**src/rtl/multicycle_ctrl_hs.sv**
```systemverilog
// Multicycle MIPS-subset control FSM with a req/ready memory handshake, bounded wait and sticky trap.
// Optional feature macro: MULTI_CTRL_PERF_EN adds perf_cycles/perf_instrs counters.
module multicycle_ctrl_hs #(
  parameter int OP_W    = 6,
  parameter int TIMEOUT = 16,
  parameter int CNT_W   = $clog2(TIMEOUT + 1)
) (
  input  logic            clk,
  input  logic            reset_n,
  input  logic [OP_W-1:0] op,
  input  logic            mem_ready,
  output logic            mem_req,
  output logic            mem_we,
  output logic            i_or_d,
  output logic [1:0]      pc_src,
  output logic            pc_write,
  output logic            branch,
  output logic            branch_ne,
  output logic            ireg_enab,
  output logic            reg_dst,
  output logic            mem_to_reg,
  output logic            reg_write,
  output logic            alu_srcA,
  output logic [1:0]      alu_srcB,
  output logic [2:0]      alu_op,
  output logic            zext,
  output logic            trap,
  output logic [1:0]      trap_code
`ifdef MULTI_CTRL_PERF_EN
  ,
  output logic [31:0]     perf_cycles,
  output logic [31:0]     perf_instrs
`endif
);

  localparam logic [OP_W-1:0] OP_RTYPE = OP_W'(0);
  localparam logic [OP_W-1:0] OP_J     = OP_W'(2);
  localparam logic [OP_W-1:0] OP_BEQ   = OP_W'(4);
  localparam logic [OP_W-1:0] OP_BNE   = OP_W'(5);
  localparam logic [OP_W-1:0] OP_ADDI  = OP_W'(8);
  localparam logic [OP_W-1:0] OP_ANDI  = OP_W'(12);
  localparam logic [OP_W-1:0] OP_ORI   = OP_W'(13);
  localparam logic [OP_W-1:0] OP_LW    = OP_W'(35);
  localparam logic [OP_W-1:0] OP_SW    = OP_W'(43);

  typedef enum logic [3:0] {
    S_FETCH      = 4'd0,
    S_DECODE     = 4'd1,
    S_MEM_ADDR   = 4'd2,
    S_MEM_READ   = 4'd3,
    S_MEM_WRITE  = 4'd4,
    S_MEM_TO_REG = 4'd5,
    S_EXECUTE    = 4'd6,
    S_ALU_TO_REG = 4'd7,
    S_IMM_EXEC   = 4'd8,
    S_IMM_TO_REG = 4'd9,
    S_BRANCH     = 4'd10,
    S_JUMP       = 4'd11,
    S_TRAP       = 4'd12
  } state_t;

  // fetch/jump are raw state flags; mem_ready gating of ireg_enab/pc_write happens at the port.
  typedef struct packed {
    logic       mem_req, mem_we, i_or_d;
    logic [1:0] pc_src;
    logic       jump, fetch, branch, branch_ne;
    logic       reg_dst, mem_to_reg, reg_write, alu_src_a;
    logic [1:0] alu_src_b;
    logic [2:0] alu_op;
    logic       zext, trap;
  } ctrl_t;

  function automatic ctrl_t decode_ctrl(input state_t s, input logic [OP_W-1:0] opr);
    ctrl_t c;
    c = '0;
    case (s)
      S_FETCH:      begin c.mem_req = 1'b1; c.fetch = 1'b1; c.alu_src_b = 2'b01; end
      S_DECODE:     c.alu_src_b = 2'b11;
      S_MEM_ADDR:   begin c.alu_src_a = 1'b1; c.alu_src_b = 2'b10; end
      S_MEM_READ:   begin c.mem_req = 1'b1; c.i_or_d = 1'b1; end
      S_MEM_WRITE:  begin c.mem_req = 1'b1; c.mem_we = 1'b1; c.i_or_d = 1'b1; end
      S_MEM_TO_REG: begin c.mem_to_reg = 1'b1; c.reg_write = 1'b1; end
      S_EXECUTE:    begin c.alu_src_a = 1'b1; c.alu_op = 3'b010; end
      S_ALU_TO_REG: begin c.reg_dst = 1'b1; c.reg_write = 1'b1; end
      S_IMM_EXEC: begin
        c.alu_src_a = 1'b1;
        c.alu_src_b = 2'b10;
        c.zext      = 1'b1;
        c.alu_op    = (opr == OP_ORI) ? 3'b100 : 3'b011;
      end
      S_IMM_TO_REG: c.reg_write = 1'b1;
      S_BRANCH: begin
        c.alu_src_a = 1'b1;
        c.alu_op    = 3'b001;
        c.pc_src    = 2'b01;
        c.branch    = 1'b1;
        c.branch_ne = (opr == OP_BNE);
      end
      S_JUMP:       begin c.pc_src = 2'b10; c.jump = 1'b1; end
      S_TRAP:       c.trap = 1'b1;
      default:      c = '0;
    endcase
    return c;
  endfunction

  state_t            state_reg, state_next;
  logic [OP_W-1:0]   op_reg, op_next;
  logic [CNT_W-1:0]  wait_cnt_reg, wait_cnt_next, wait_cnt_inc;
  logic [1:0]        trap_code_reg, trap_code_next;
  logic              run_reg;
  logic              mem_state;
  ctrl_t             ctrl_reg;

  always_comb begin
    state_next     = state_reg;
    op_next        = op_reg;
    wait_cnt_next  = '0;
    trap_code_next = trap_code_reg;
    wait_cnt_inc   = wait_cnt_reg + CNT_W'(1);
    mem_state      = (state_reg == S_FETCH) || (state_reg == S_MEM_READ) ||
                     (state_reg == S_MEM_WRITE);
    // run_reg holds the FSM in FETCH for the cycle that straddles reset release.
    if (run_reg) begin
      case (state_reg)
        S_FETCH:      if (mem_ready) state_next = S_DECODE;
        S_DECODE: begin
          op_next = op;
          case (op)
            OP_RTYPE:                 state_next = S_EXECUTE;
            OP_LW, OP_SW, OP_ADDI:    state_next = S_MEM_ADDR;
            OP_ANDI, OP_ORI:          state_next = S_IMM_EXEC;
            OP_BEQ, OP_BNE:           state_next = S_BRANCH;
            OP_J:                     state_next = S_JUMP;
            default: begin
              state_next     = S_TRAP;
              trap_code_next = 2'b01;
            end
          endcase
        end
        S_MEM_ADDR: begin
          if (op_reg == OP_LW)        state_next = S_MEM_READ;
          else if (op_reg == OP_SW)   state_next = S_MEM_WRITE;
          else if (op_reg == OP_ADDI) state_next = S_IMM_TO_REG;
          else begin
            state_next     = S_TRAP;
            trap_code_next = 2'b01;
          end
        end
        S_MEM_READ:   if (mem_ready) state_next = S_MEM_TO_REG;
        S_MEM_WRITE:  if (mem_ready) state_next = S_FETCH;
        S_MEM_TO_REG: state_next = S_FETCH;
        S_EXECUTE:    state_next = S_ALU_TO_REG;
        S_ALU_TO_REG: state_next = S_FETCH;
        S_IMM_EXEC:   state_next = S_IMM_TO_REG;
        S_IMM_TO_REG: state_next = S_FETCH;
        S_BRANCH:     state_next = S_FETCH;
        S_JUMP:       state_next = S_FETCH;
        S_TRAP:       state_next = S_TRAP;
        default: begin
          state_next     = S_TRAP;
          trap_code_next = 2'b01;
        end
      endcase
      // The wait that would push the counter to TIMEOUT traps; ready on that cycle still succeeds.
      if (mem_state && !mem_ready) begin
        if (wait_cnt_inc == CNT_W'(TIMEOUT)) begin
          state_next     = S_TRAP;
          trap_code_next = 2'b10;
        end else begin
          wait_cnt_next = wait_cnt_inc;
        end
      end
    end
  end

  always_ff @(posedge clk or negedge reset_n) begin
    if (!reset_n) begin
      state_reg     <= S_FETCH;
      op_reg        <= '0;
      wait_cnt_reg  <= '0;
      trap_code_reg <= 2'b00;
      run_reg       <= 1'b0;
      ctrl_reg      <= '0;
    end else begin
      state_reg     <= state_next;
      op_reg        <= op_next;
      wait_cnt_reg  <= wait_cnt_next;
      trap_code_reg <= trap_code_next;
      run_reg       <= 1'b1;
      ctrl_reg      <= decode_ctrl(state_next, op_next);
    end
  end

  assign mem_req    = ctrl_reg.mem_req;
  assign mem_we     = ctrl_reg.mem_we;
  assign i_or_d     = ctrl_reg.i_or_d;
  assign pc_src     = ctrl_reg.pc_src;
  assign pc_write   = ctrl_reg.jump | (ctrl_reg.fetch & mem_ready);
  assign branch     = ctrl_reg.branch;
  assign branch_ne  = ctrl_reg.branch_ne;
  assign ireg_enab  = ctrl_reg.fetch & mem_ready;
  assign reg_dst    = ctrl_reg.reg_dst;
  assign mem_to_reg = ctrl_reg.mem_to_reg;
  assign reg_write  = ctrl_reg.reg_write;
  assign alu_srcA   = ctrl_reg.alu_src_a;
  assign alu_srcB   = ctrl_reg.alu_src_b;
  assign alu_op     = ctrl_reg.alu_op;
  assign zext       = ctrl_reg.zext;
  assign trap       = ctrl_reg.trap;
  assign trap_code  = trap_code_reg;

`ifdef MULTI_CTRL_PERF_EN
  logic [31:0] perf_cycles_reg, perf_instrs_reg;

  always_ff @(posedge clk or negedge reset_n) begin
    if (!reset_n) begin
      perf_cycles_reg <= '0;
      perf_instrs_reg <= '0;
    end else begin
      if (run_reg && (state_reg != S_TRAP))
        perf_cycles_reg <= perf_cycles_reg + 32'd1;
      if (run_reg && (state_next == S_FETCH) && (state_reg != S_FETCH))
        perf_instrs_reg <= perf_instrs_reg + 32'd1;
    end
  end

  assign perf_cycles = perf_cycles_reg;
  assign perf_instrs = perf_instrs_reg;
`endif

endmodule

```
**config.mk**
```make
export PLATFORM = asap7
export DESIGN_NAME = multicycle_ctrl_hs
export DESIGN_NICKNAME = d
export VERILOG_FILES = /design/src/rtl/multicycle_ctrl_hs.sv
export SDC_FILE = /design/constraint.sdc
export NUM_CORES = 1
export LEC_CHECK = 0
export BUFFER_PORTS_ARGS = -buffer_cell BUFx2_ASAP7_75t_R
export CAP_MARGIN = 20
export CORE_AREA = 1.2 1.2 11.6 11.8
export CORNER = TC
export CTS_CLUSTER_SIZE = 10
export DETAILED_ROUTE_END_ITERATION = 16
export DIE_AREA = 0 0 12.8 13
export GPL_TIMING_DRIVEN = 0
export SETUP_SLACK_MARGIN = 10.0
export SYNTH_ARGS = -nofsm -noshare
export SYNTH_HDL_FRONTEND = slang
export SYNTH_SLANG_ARGS = --single-unit
```
**constraint.sdc**
```tcl
# times in ps, capacitances in fF
create_clock -name clk -period 770 [get_ports clk]
set_input_delay 77 -clock clk [delete_from_list [all_inputs] [get_ports clk]]
set_output_delay 77 -clock clk [all_outputs]
set_load 1 [all_outputs]
```
### Word level (Yosys, flattened, before mapping)

Cells that the tools add are included.

* output and inout port bits: 22
* word-level logic and storage cells: 119
* bits of input ports: 9
* register bits: 38

* add/sub/neg operators: 1
* eq/ne operators: 38
* reduce and logical (&&, ||, !) cells: 18
* bitwise logic cells: 2
* muxes and demuxes: 39

Operators by type and width (count)
* $eq A4 B4 Y1 const B: 10
* $eq A4 B3 Y1 const B: 8
* $mux W4: 8
* $pmux W4 S8: 1
* $eq A6 B4 Y1 const B: 5
* $eq A6 B6 Y1 const B: 4
* $pmux W4 S5: 1
* $eq A6 B3 Y1 const B: 3
* $eq A4 B2 Y1 const B: 4
* $mux W5: 3
* $mux W2: 7
* $mux W6: 2
* $pmux W2 S3: 2
* $mux W1: 11
* $reduce_or A11 Y1: 1
* $pmux W3 S3: 1
* $reduce_or A3 Y1: 3
* $reduce_or A9 Y1: 1
* $eq A4 B1 Y1 const B: 2
* $logic_not A4 Y1: 2
* $reduce_or A2 Y1: 4
* $eq A6 B2 Y1 const B: 1
* $logic_not A6 Y1: 1
* $mux W3: 2
* 10 further kinds: 11

### Longest topological paths before layout

Gate-level depths: netlist of the first run.

* depth in word-level cells: 11
* mapped depth: 9
* depth with buffers taken out: 8

### Worst setup path after synthesis of the first run

No wires, ideal clock.

* path type: in2reg
* start point: input op[2]
* end point: register ctrl_reg (netlist bit i_or_d)
* arrival: 332.2 ps
* stages: 9
* required time: 751.2 ps
* setup slack: 418.9 ps
* buffers on the path: 1
* library setup time: 18.8 ps
* cells stage by stage: BUFx6f > OR4x1 > OR5x1 > AND3x1 > OA211x2 > OA22x2 > INVx2 > AND4x1 > OA21x2

* cells in the longest elaborated chain, start to end: 10
* elaborated cells between the ends (all ways): 21
* classes of those cells: eq/ne (10); mux (6); reduce/logical (5)

Ends and longest elaborated chain
* start, declared: RTL line 10 `input logic [OP_W-1:0] op,`
* $eq A6 B6 Y1 (tied with other cells): RTL line 128 `case (op)`
* $reduce_or A3 Y1 or $reduce_or A2 Y1 (tied branches): RTL line 128
* $pmux W4 S5 (*): RTL line 128
* $pmux W4 S8 (*): RTL line 124 `case (state_reg)`
* $mux W4: RTL line 166 `if (wait_cnt_inc == CNT_W'(TIMEOUT)) begin`
* $mux W4 (*): RTL line 165 `if (mem_state && !mem_ready) begin`
* $mux W4 (*): RTL line 123 `if (run_reg) begin`
* named net state_next[0]: RTL line 106 `state_t state_reg, state_next;`
* $eq A4 B3 Y1 or $eq A4 B2 Y1 (tied branches): RTL line 76 `case (s)`
* $reduce_or A2 Y1 (no source line) (*)
* $mux W1 (*): RTL line 76
* end signal, assigned: RTL line 190 `ctrl_reg <= decode_ctrl(state_next, op_next);`
* end, declared: RTL line 112 `ctrl_t ctrl_reg;`

Mark *: on every way through the listed nets, which the timed path passes. The rest lies on a longest branch.
A chain may end at the register's enable or synchronous reset.

### Worst setup path after layout of the first run

* start point: register wait_cnt_reg[0]
* end point: register ctrl_reg (netlist bit branch_ne)

* cells in the longest elaborated chain, start to end: 7

Ends and longest elaborated chain
* start, declared: RTL line 108 `logic [CNT_W-1:0] wait_cnt_reg, wait_cnt_next, wait_cnt_inc;`
* start signal, assigned: RTL line 187 `wait_cnt_reg <= wait_cnt_next;`
* $add A5 B1 Y5: RTL line 119 `wait_cnt_inc = wait_cnt_reg + CNT_W'(1);`
* $eq A5 B5 Y1: RTL line 166
* $mux W4: RTL line 166
* $mux W4: RTL line 165
* $mux W4: RTL line 123
* named net state_next[3]: RTL line 106
* $eq A4 B4 Y1: RTL line 76
* $mux W2: RTL line 76

The timed path passes the listed nets, and every way through them passes these cells.

==> qor.txt, run 1 <==
status = complete, no violations
DR pass1 iterations = 2
Final Max Slew Viols = 0
crit path launch type = flop
FILL cells = 545
ANT cells = 0
CP Capture Type = flop
Logic pwr share = 9.3%
GR Overflow Total = 0
Avg WL per Cell = 1.48 um
Syn. warnings = 1
Synth area leaders = DFFASRHQNx1, NAND2x1, OA21x2
Synth Cell Area = 31.7 um2
worst rel slew slack = 49.5%
worst skew pair latency = 54 ps
largest fanout on the critical path = 8
Clock Tree Root = BUFx2
I/O pin count = 31
Final #Nets = 322
DRT iter0 DRCs = 83
Post CTS Setup Buffer Count = 0
H-Tree Depth = 2
pwr dens = 2030 nW/um2
sequential fraction of the synthesis area = 43.1%
Post-route DRC = 0
Switching Share = 31.8%
Worst EP required = 806 ps
GRT Overall Usage = 4.38%
final core occ = 36.2%
cell taking the most area after synthesis = DFFASRHQNx1
vias per inst = 5.79
Slew @ Worst Pin = 161 ps
MaxCap Viol Count = 0
# resized after CTS = 0
Hold/Removal Path Class = primary input to async pin
Internal Pwr Total = 53.1 uW
top-area cell type share of the netlist area = 43.1%
syn_area_per_cell = 0.130 um2
DPL Wire Length = 442 um
P_leak = 31.8 nW
fmax = 2.66 GHz
clock-pin slew on the worst setup and hold paths = 38 ps
core area = 106 um2
register share of total power = 42.2%
RSZ-0062 raised after global routing = false
antenna viol nets, final = 0
Starting Density = 30.0%
max reg flops = 6
die area = 166 um2
port bufs = 27
Layout area overhead = 20.9%
worst hold margin = 43.5 ps
Post-CTS Hold Buffers = 0
Clk network pwr share = 48.6%
R2R depth = 8
VDD IR-drop max = 0.720 mV
Finish-stage setup viols = 0
# rows = 38
crit path DAT = 412 ps
min Tclk post-route = 376 ps
GP Congestion = 0.526
Setup Total Neg Slack = 0 ps
Tcrit/Tclk final = 48.8%
Routed WL = 579 um
largest net degree at the start of global routing = 37
die span in x = 12.8 um
vias in the first global route = 2110
TritonCTS buffer count = 5
Max clock buf depth = 2
first-pass GRT wire length = 967 um
Post-Synthesis Cells = 243
TritonCTS clock tree = done
Net Sw Power = 24.8 uW
Setup Crit Path Kind = flop to flop
skew final = 6.12 ps
Die H = 13 um
clock sinks = 36
Vias = 2259
flops & latches, synth = 36
share of layout cells above drive strength 1 = 35.0%
Fin. Hold Viols = 0
Cell variety after synth = 34
## placed cells by master (no fill, tap or decap), types with 3 or more instances in the layout
| cell type | count |
|---|---|
| AND2x2 | 16 |
| AND3x1 | 15 |
| AND4x1 | 8 |
| AO21x1 | 14 |
| BUFx2 | 43 |
| BUFx3 | 3 |
| BUFx6f | 3 |
| DFFASRHQNx1 | 36 |
| INVx1 | 39 |
| INVx2 | 3 |
| NAND2x1 | 22 |
| OA211x2 | 9 |
| OA21x2 | 17 |
| OAI21x1 | 4 |
| OR2x2 | 4 |
| OR3x1 | 11 |
| OR4x1 | 6 |
| TIEHIx1 | 37 |
## synth_stat cells (all sizes together)
master      n
AND2       16
AND3       15
AND4       10
AND5        1
AO21       14
AO22        2
AO221       2
AOI21       2
AOI22       1
BUF        17
DFFASRHQN  36
INV        43
NAND2      22
NOR2        1
NOR3        2
OA21       17
OA211       9
OA22        1
OA33        1
OAI21       4
OR2         4
OR3        11
OR4         7
OR5         2
TIEHI       1
XNOR2       1
XOR2        1
## metal layers
metal	vias to the layer above	wire length [um]	global-route usage [%]
M1	914	-	-
M2	1247	249	9.92
M3	79	281	8.90
M4	19	37	1.57
M5	0	10	0.898
M6	0	0	0
M7	-	0	0
## cell families after synthesis
group / share of synthesized area (%)
and+or+nand+nor: 26.8
buffers and inverters: 11.0
AOI/OAI and AO/OA: 18.0
DFF: 43.1
xor gates and xnor gates: 1.01
other: 0.138
## final cells by class
class | count | area (um2) | share of cell area [%]
multi-input combinational | 146 | 14.5 | 37.9
sequential | 36 | 13.6 | 35.6
tap | 76 | 2.22 | 5.78
inverter | 43 | 1.98 | 5.17
timing repair buffer | 27 | 1.97 | 5.14
tie | 37 | 1.62 | 4.22
buffer | 17 | 1.50 | 3.92
clock buffer | 7 | 0.773 | 2.02
clock inverter | 1 | 0.102 | 0.266
## worst max-delay path: stages, from the launching register on
cell and delay (ps):
DFFASRHQNx1 79, OR3x1 43, OR2x2 33, OR3x1 36, OA21x2 30, AO22x2 41
INVx5 15, AND4x1 41, AND4x2 39
## through the flow
stage          setup WS [ps]  area, um2  total power [mW]  instances
2_1_floorplan            419       33.3            0.0387        279
3_3_place_gp             399       37.5            0.0413        382
3_5_place_dp             399       37.5            0.0414        382
5_1_grt                  384       38.3            0.0813        390
4_1_cts                  394       38.3            0.0793        390
6_report                 394       38.3            0.0780        390
## final timing paths
path | from | to | slack, ps
worst max register to register | wait_cnt_reg[0]$_DFF_PN0_ | branch_ne$_DFF_PN0_ | 394
worst min-delay path | reset_n | op_reg[5]$_DFF_PN0_ | 44
worst max-delay path | wait_cnt_reg[0]$_DFF_PN0_ | branch_ne$_DFF_PN0_ | 394
worst min register to register | trap_code[1]$_DFFE_PN0P_ | trap_code[1]$_DFFE_PN0P_ | 56
min in group clk | op[2] | op_reg[2]$_DFF_PN0_ | 45
max in group asynchronous | reset_n | i_or_d$_DFF_PN0_ | 688
## power groups by stage
| stage | sequential (mW) | clock, mW | combinational, mW |
|---|---|---|---|
| CTS | 0.0329 | 0.0392 | 0.00728 |
| detailed placement | 0.0341 | 0 | 0.00728 |
| global route | 0.0328 | 0.0406 | 0.00783 |
| global placement | 0.0341 | 0 | 0.00722 |
| finish | 0.0329 | 0.0379 | 0.00724 |
| floorplan | 0.0341 | 0 | 0.00461 |
Power figures use the tool's default switching activity.
==> run 2: changes to the inputs <==
--- a/config.mk
+++ b/config.mk
@@ -5,13 +5,14 @@
 export SDC_FILE = /design/constraint.sdc
 export NUM_CORES = 1
 export LEC_CHECK = 0
+export ABC_AREA = 1
 export BUFFER_PORTS_ARGS = -buffer_cell BUFx2_ASAP7_75t_R
 export CAP_MARGIN = 20
-export CORE_AREA = 1.2 1.2 11.6 11.8
+export CORE_AREA = 1.2 1.2 12.4 12.6
 export CORNER = TC
 export CTS_CLUSTER_SIZE = 10
 export DETAILED_ROUTE_END_ITERATION = 16
-export DIE_AREA = 0 0 12.8 13
+export DIE_AREA = 0 0 13.6 13.8
 export GPL_TIMING_DRIVEN = 0
 export SETUP_SLACK_MARGIN = 10.0
 export SYNTH_ARGS = -nofsm -noshare
==> constraint.sdc (replaced) <==
# times in ps, capacitances in fF
create_clock -name clk -period 320 [get_ports clk]
set_input_delay 32 -clock clk [delete_from_list [all_inputs] [get_ports clk]]
set_output_delay 32 -clock clk [all_outputs]
set_load 1 [all_outputs]
==> run 2 against run 1 <==
Against the previous run: the flow now finishes with violations (negative hold slack, negative setup slack); critical endpoint is now alu_srcB[1]$_DFF_PN0_; register-to-register slack got worse by 410 ps; via count rose by 9.1%; final cell count rose by 22%; total power rose to 8.6 times the previous value; maximum frequency rose by 13%; setup slack got worse by 410 ps; first-iteration DRC count fell by 47%; worst hold slack got worse by 45 ps; clock power rose by 140%; area after synthesis rose by 15%; combinational power rose to 54 times the previous value; design area rose by 24%.
==> qor.txt, run 2 <==
Synth area leaders = DFFASRHQNx1, NAND2x1, NOR2x1
DR pass1 iterations = 3
vias in the first global route = 2439
failing checks = negative hold slack, negative setup slack
GRT Overall Usage = 4.48%
clock sinks = 36
Net Sw Power = 287 uW
die span in x = 13.6 um
syn_area_per_cell = 0.125 um2
CP Capture Type = flop
worst rel slew slack = 48.9%
placed insts = 436
Tcrit/Tclk final = 104%
Post-Synthesis Cells = 290
Post-synth top cells = INVx1, NAND2x1, NOR2x1
sequential fraction of the synthesis area = 37.6%
P_leak = 37.0 nW
I/O pin count = 31
Cell variety after synth = 29
Clk network pwr share = 13.5%
Hold/Removal Path Class = primary input to async pin
XOR/XNOR Fraction of Synth Area = 0.883%
RSZ-0062 raised after global routing = true
Die H = 13.8 um
Vias = 2465
MaxCap Viol Count = 0
crit path launch type = flop
pwr dens = 14100 nW/um2
status = finished with violations
Starting Density = 29.5%
Fin. Hold Viols = 3
Logic pwr share = 57.9%
largest fanout on the critical path = 4
core area = 123 um2
port bufs = 28
M3 Routed Length = 327 um
Syn. warnings = 1
# rows = 41
FILL cells = 642
final worst slack = -11.5 ps
main combinational cell family by area after synthesis = simple AND/OR/NAND/NOR gates
Synth Cell Area = 36.3 um2
cell taking the most area after synthesis = DFFASRHQNx1
Routed WL = 646 um
skew final = 3.19 ps
dominant synthesized flop cell = DFFASRHQNx1
worst-path cell chain = BUFx6f -> NAND2x2 -> BUFx6f -> NOR2x2 -> NAND2x1 -> NAND3x1 -> NOR2x1 -> NAND2x1 -> AOI21x1 -> NOR2x1 -> BUFx3 -> OAI21x1
Layout area overhead = 30.8%
commonest non-fill, non-tap cell in the layout = INVx1
M2 WL = 263 um
most frequent cells in the layout = INVx1, BUFx2, NOR2x1, TIEHIx1, DFFASRHQNx1
min Tclk post-route = 331 ps
Worst path depth = 12
most frequent cell after synthesis = INVx1
DPL Wire Length = 504 um
Layout Cells excl Fill = 477
Avg WL per Cell = 1.35 um
DRT iter0 DRCs = 44
Final Max Slew Viols = 0
M4 routed WL = 33 um
worst hold margin = -1.10 ps
register share of total power = 28.5%
clock-pin slew on the worst setup and hold paths = 23 ps
Critical path buffers and inverters = 3
Post-route DRC = 0
async set-reset flop share out of synthesis = 100%
Clock Tree Root = BUFx4
post-synthesis adder-cell area fraction = 0%
Post-CTS Hold Buffers = 0
Internal Pwr Total = 384 uW
Finish-stage setup viols = 14
simple-gate area share of the yosys netlist = 35.0%
final core occ = 38.6%
fmax = 3.02 GHz
GR Overflow Total = 0
crit path DAT = 370 ps
max reg flops = 6
Crit path max-delay family = simple AND/OR/NAND/NOR gates
Setup Crit Path Kind = flop to flop
Max clock buf depth = 2
GP Congestion = 0.561
crit-path max cell delay = 83 ps
R2R depth = 12
die area = 188 um2
vias per inst = 5.17
worst skew pair latency = 56 ps
complex-gate fraction of the synthesized area = 16.1%
share of layout cells above drive strength 1 = 34.4%
H-Tree Depth = 2
Final #Nets = 403
top-area cell type share of the netlist area = 37.6%
antenna viol nets, final = 0
Slew @ Worst Pin = 164 ps
TritonCTS buffer count = 5
first-pass GRT wire length = 1100 um
largest net degree at the start of global routing = 37
Switching Share = 42.8%
ANT cells = 0
Worst path slowest cell = DFFASRHQNx1
flops & latches, synth = 36
TritonCTS clock tree = done
Worst EP required = 358 ps
VDD IR-drop max = 4.55 mV
run 2: cell count changes after synthesis, moves of 7 or more:
cell     previous run  this run
NAND2x1            22        42
OR3x1              11         2
AND4x1              8         0
OA211x2             9         2
NOR2x1              1        42
INVx1              39        55
AOI21x1             2        15
OA21x2             17         4
OAI21x1             4        22
AO21x1             14         3
run 2: kinds of logic (layout without fill, tap and decap cells):
family / count (synthesis) / after routing
xor+xnor: 2 / 2
buf+inv: 72 / 141
other cells: 1 / 37
flops: 36 / 36
compound gates: 50 / 50
simple gates: 129 / 129
run 2: metrics by stage:
step / hold slack, ps / total power, mW / setup WS [ps] / TNS, ps / area [um2]
4_1_cts: 2.74 / 0.670 / -12.1 / -91.1 / 47.2
3_5_place_dp: 65.9 / 0.511 / -35.8 / -422 / 42.4
6_report: -1.10 / 0.671 / -11.5 / -88.9 / 47.5
5_1_grt: 5.28 / 0.701 / -18.4 / -240 / 47.5
2_1_floorplan: 10.8 / 0.455 / -7.80 / -48.6 / 38.0
3_3_place_gp: 64.0 / 0.509 / -34.2 / -410 / 42.4
run 2: worst paths after layout:
| check | startpoint | to | slack (ps) |
|---|---|---|---|
| setup / recovery | state_reg[1]$_DFF_PN0_ | alu_srcB[1]$_DFF_PN0_ | -11 |
| hold / removal | reset_n | wait_cnt_reg[2]$_DFF_PN0_ | -1 |
| setup reg to reg | state_reg[1]$_DFF_PN0_ | alu_srcB[1]$_DFF_PN0_ | -11 |
| hold reg to reg | trap_code[1]$_DFFE_PN0P_ | trap_code[1]$_DFFE_PN0P_ | 67 |
| max in group asynchronous | reset_n | alu_srcB[1]$_DFF_PN0_ | 282 |
| min in group clk | op[1] | op_reg[1]$_DFF_PN0_ | 8 |
run 2: final cells by class:
| class | count | area [um2] | share of cell area [%] |
|---|---|---|---|
| Buffer | 13 | 1.15 | 2.42 |
| Clock buffer | 7 | 0.787 | 1.66 |
| Clock inverter | 1 | 0.0729 | 0.153 |
| Inverter | 59 | 2.74 | 5.77 |
| Multi-Input combinational cell | 181 | 19.8 | 41.7 |
| Sequential cell | 36 | 13.6 | 28.7 |
| Tap cell | 82 | 2.39 | 5.03 |
| Tie cell | 37 | 1.62 | 3.41 |
| Timing Repair Buffer | 61 | 5.28 | 11.1 |
run 2: per-layer routing:
layer | part of all wire [%] | track usage, % | up-vias
M1 | - | - | 1045
M2 | 41 | 9.96 | 1325
M3 | 51 | 9.17 | 75
M4 | 5.1 | 1.12 | 20
M5 | 3.3 | 1.60 | 0
M6 | 0 | 0 | 0
M7 | 0 | 0 | -
run 2: power groups by stage:
stage	clock (mW)	combinational, mW	sequential, mW
5_1_grt	0.0970	0.410	0.194
6_report	0.0908	0.389	0.191
4_1_cts	0.0935	0.384	0.192
3_5_place_dp	0	0.314	0.197
2_1_floorplan	0	0.262	0.193
3_3_place_gp	0	0.313	0.197
run 2: repair_timing:
item | in CTS | in global routing
resized for setup | 17 | 5
hold endpoints to repair | 0 | 0
setup buffers | 31 | 2
pin swaps | 33 | 15
setup endpoints to repair | 18 | 19
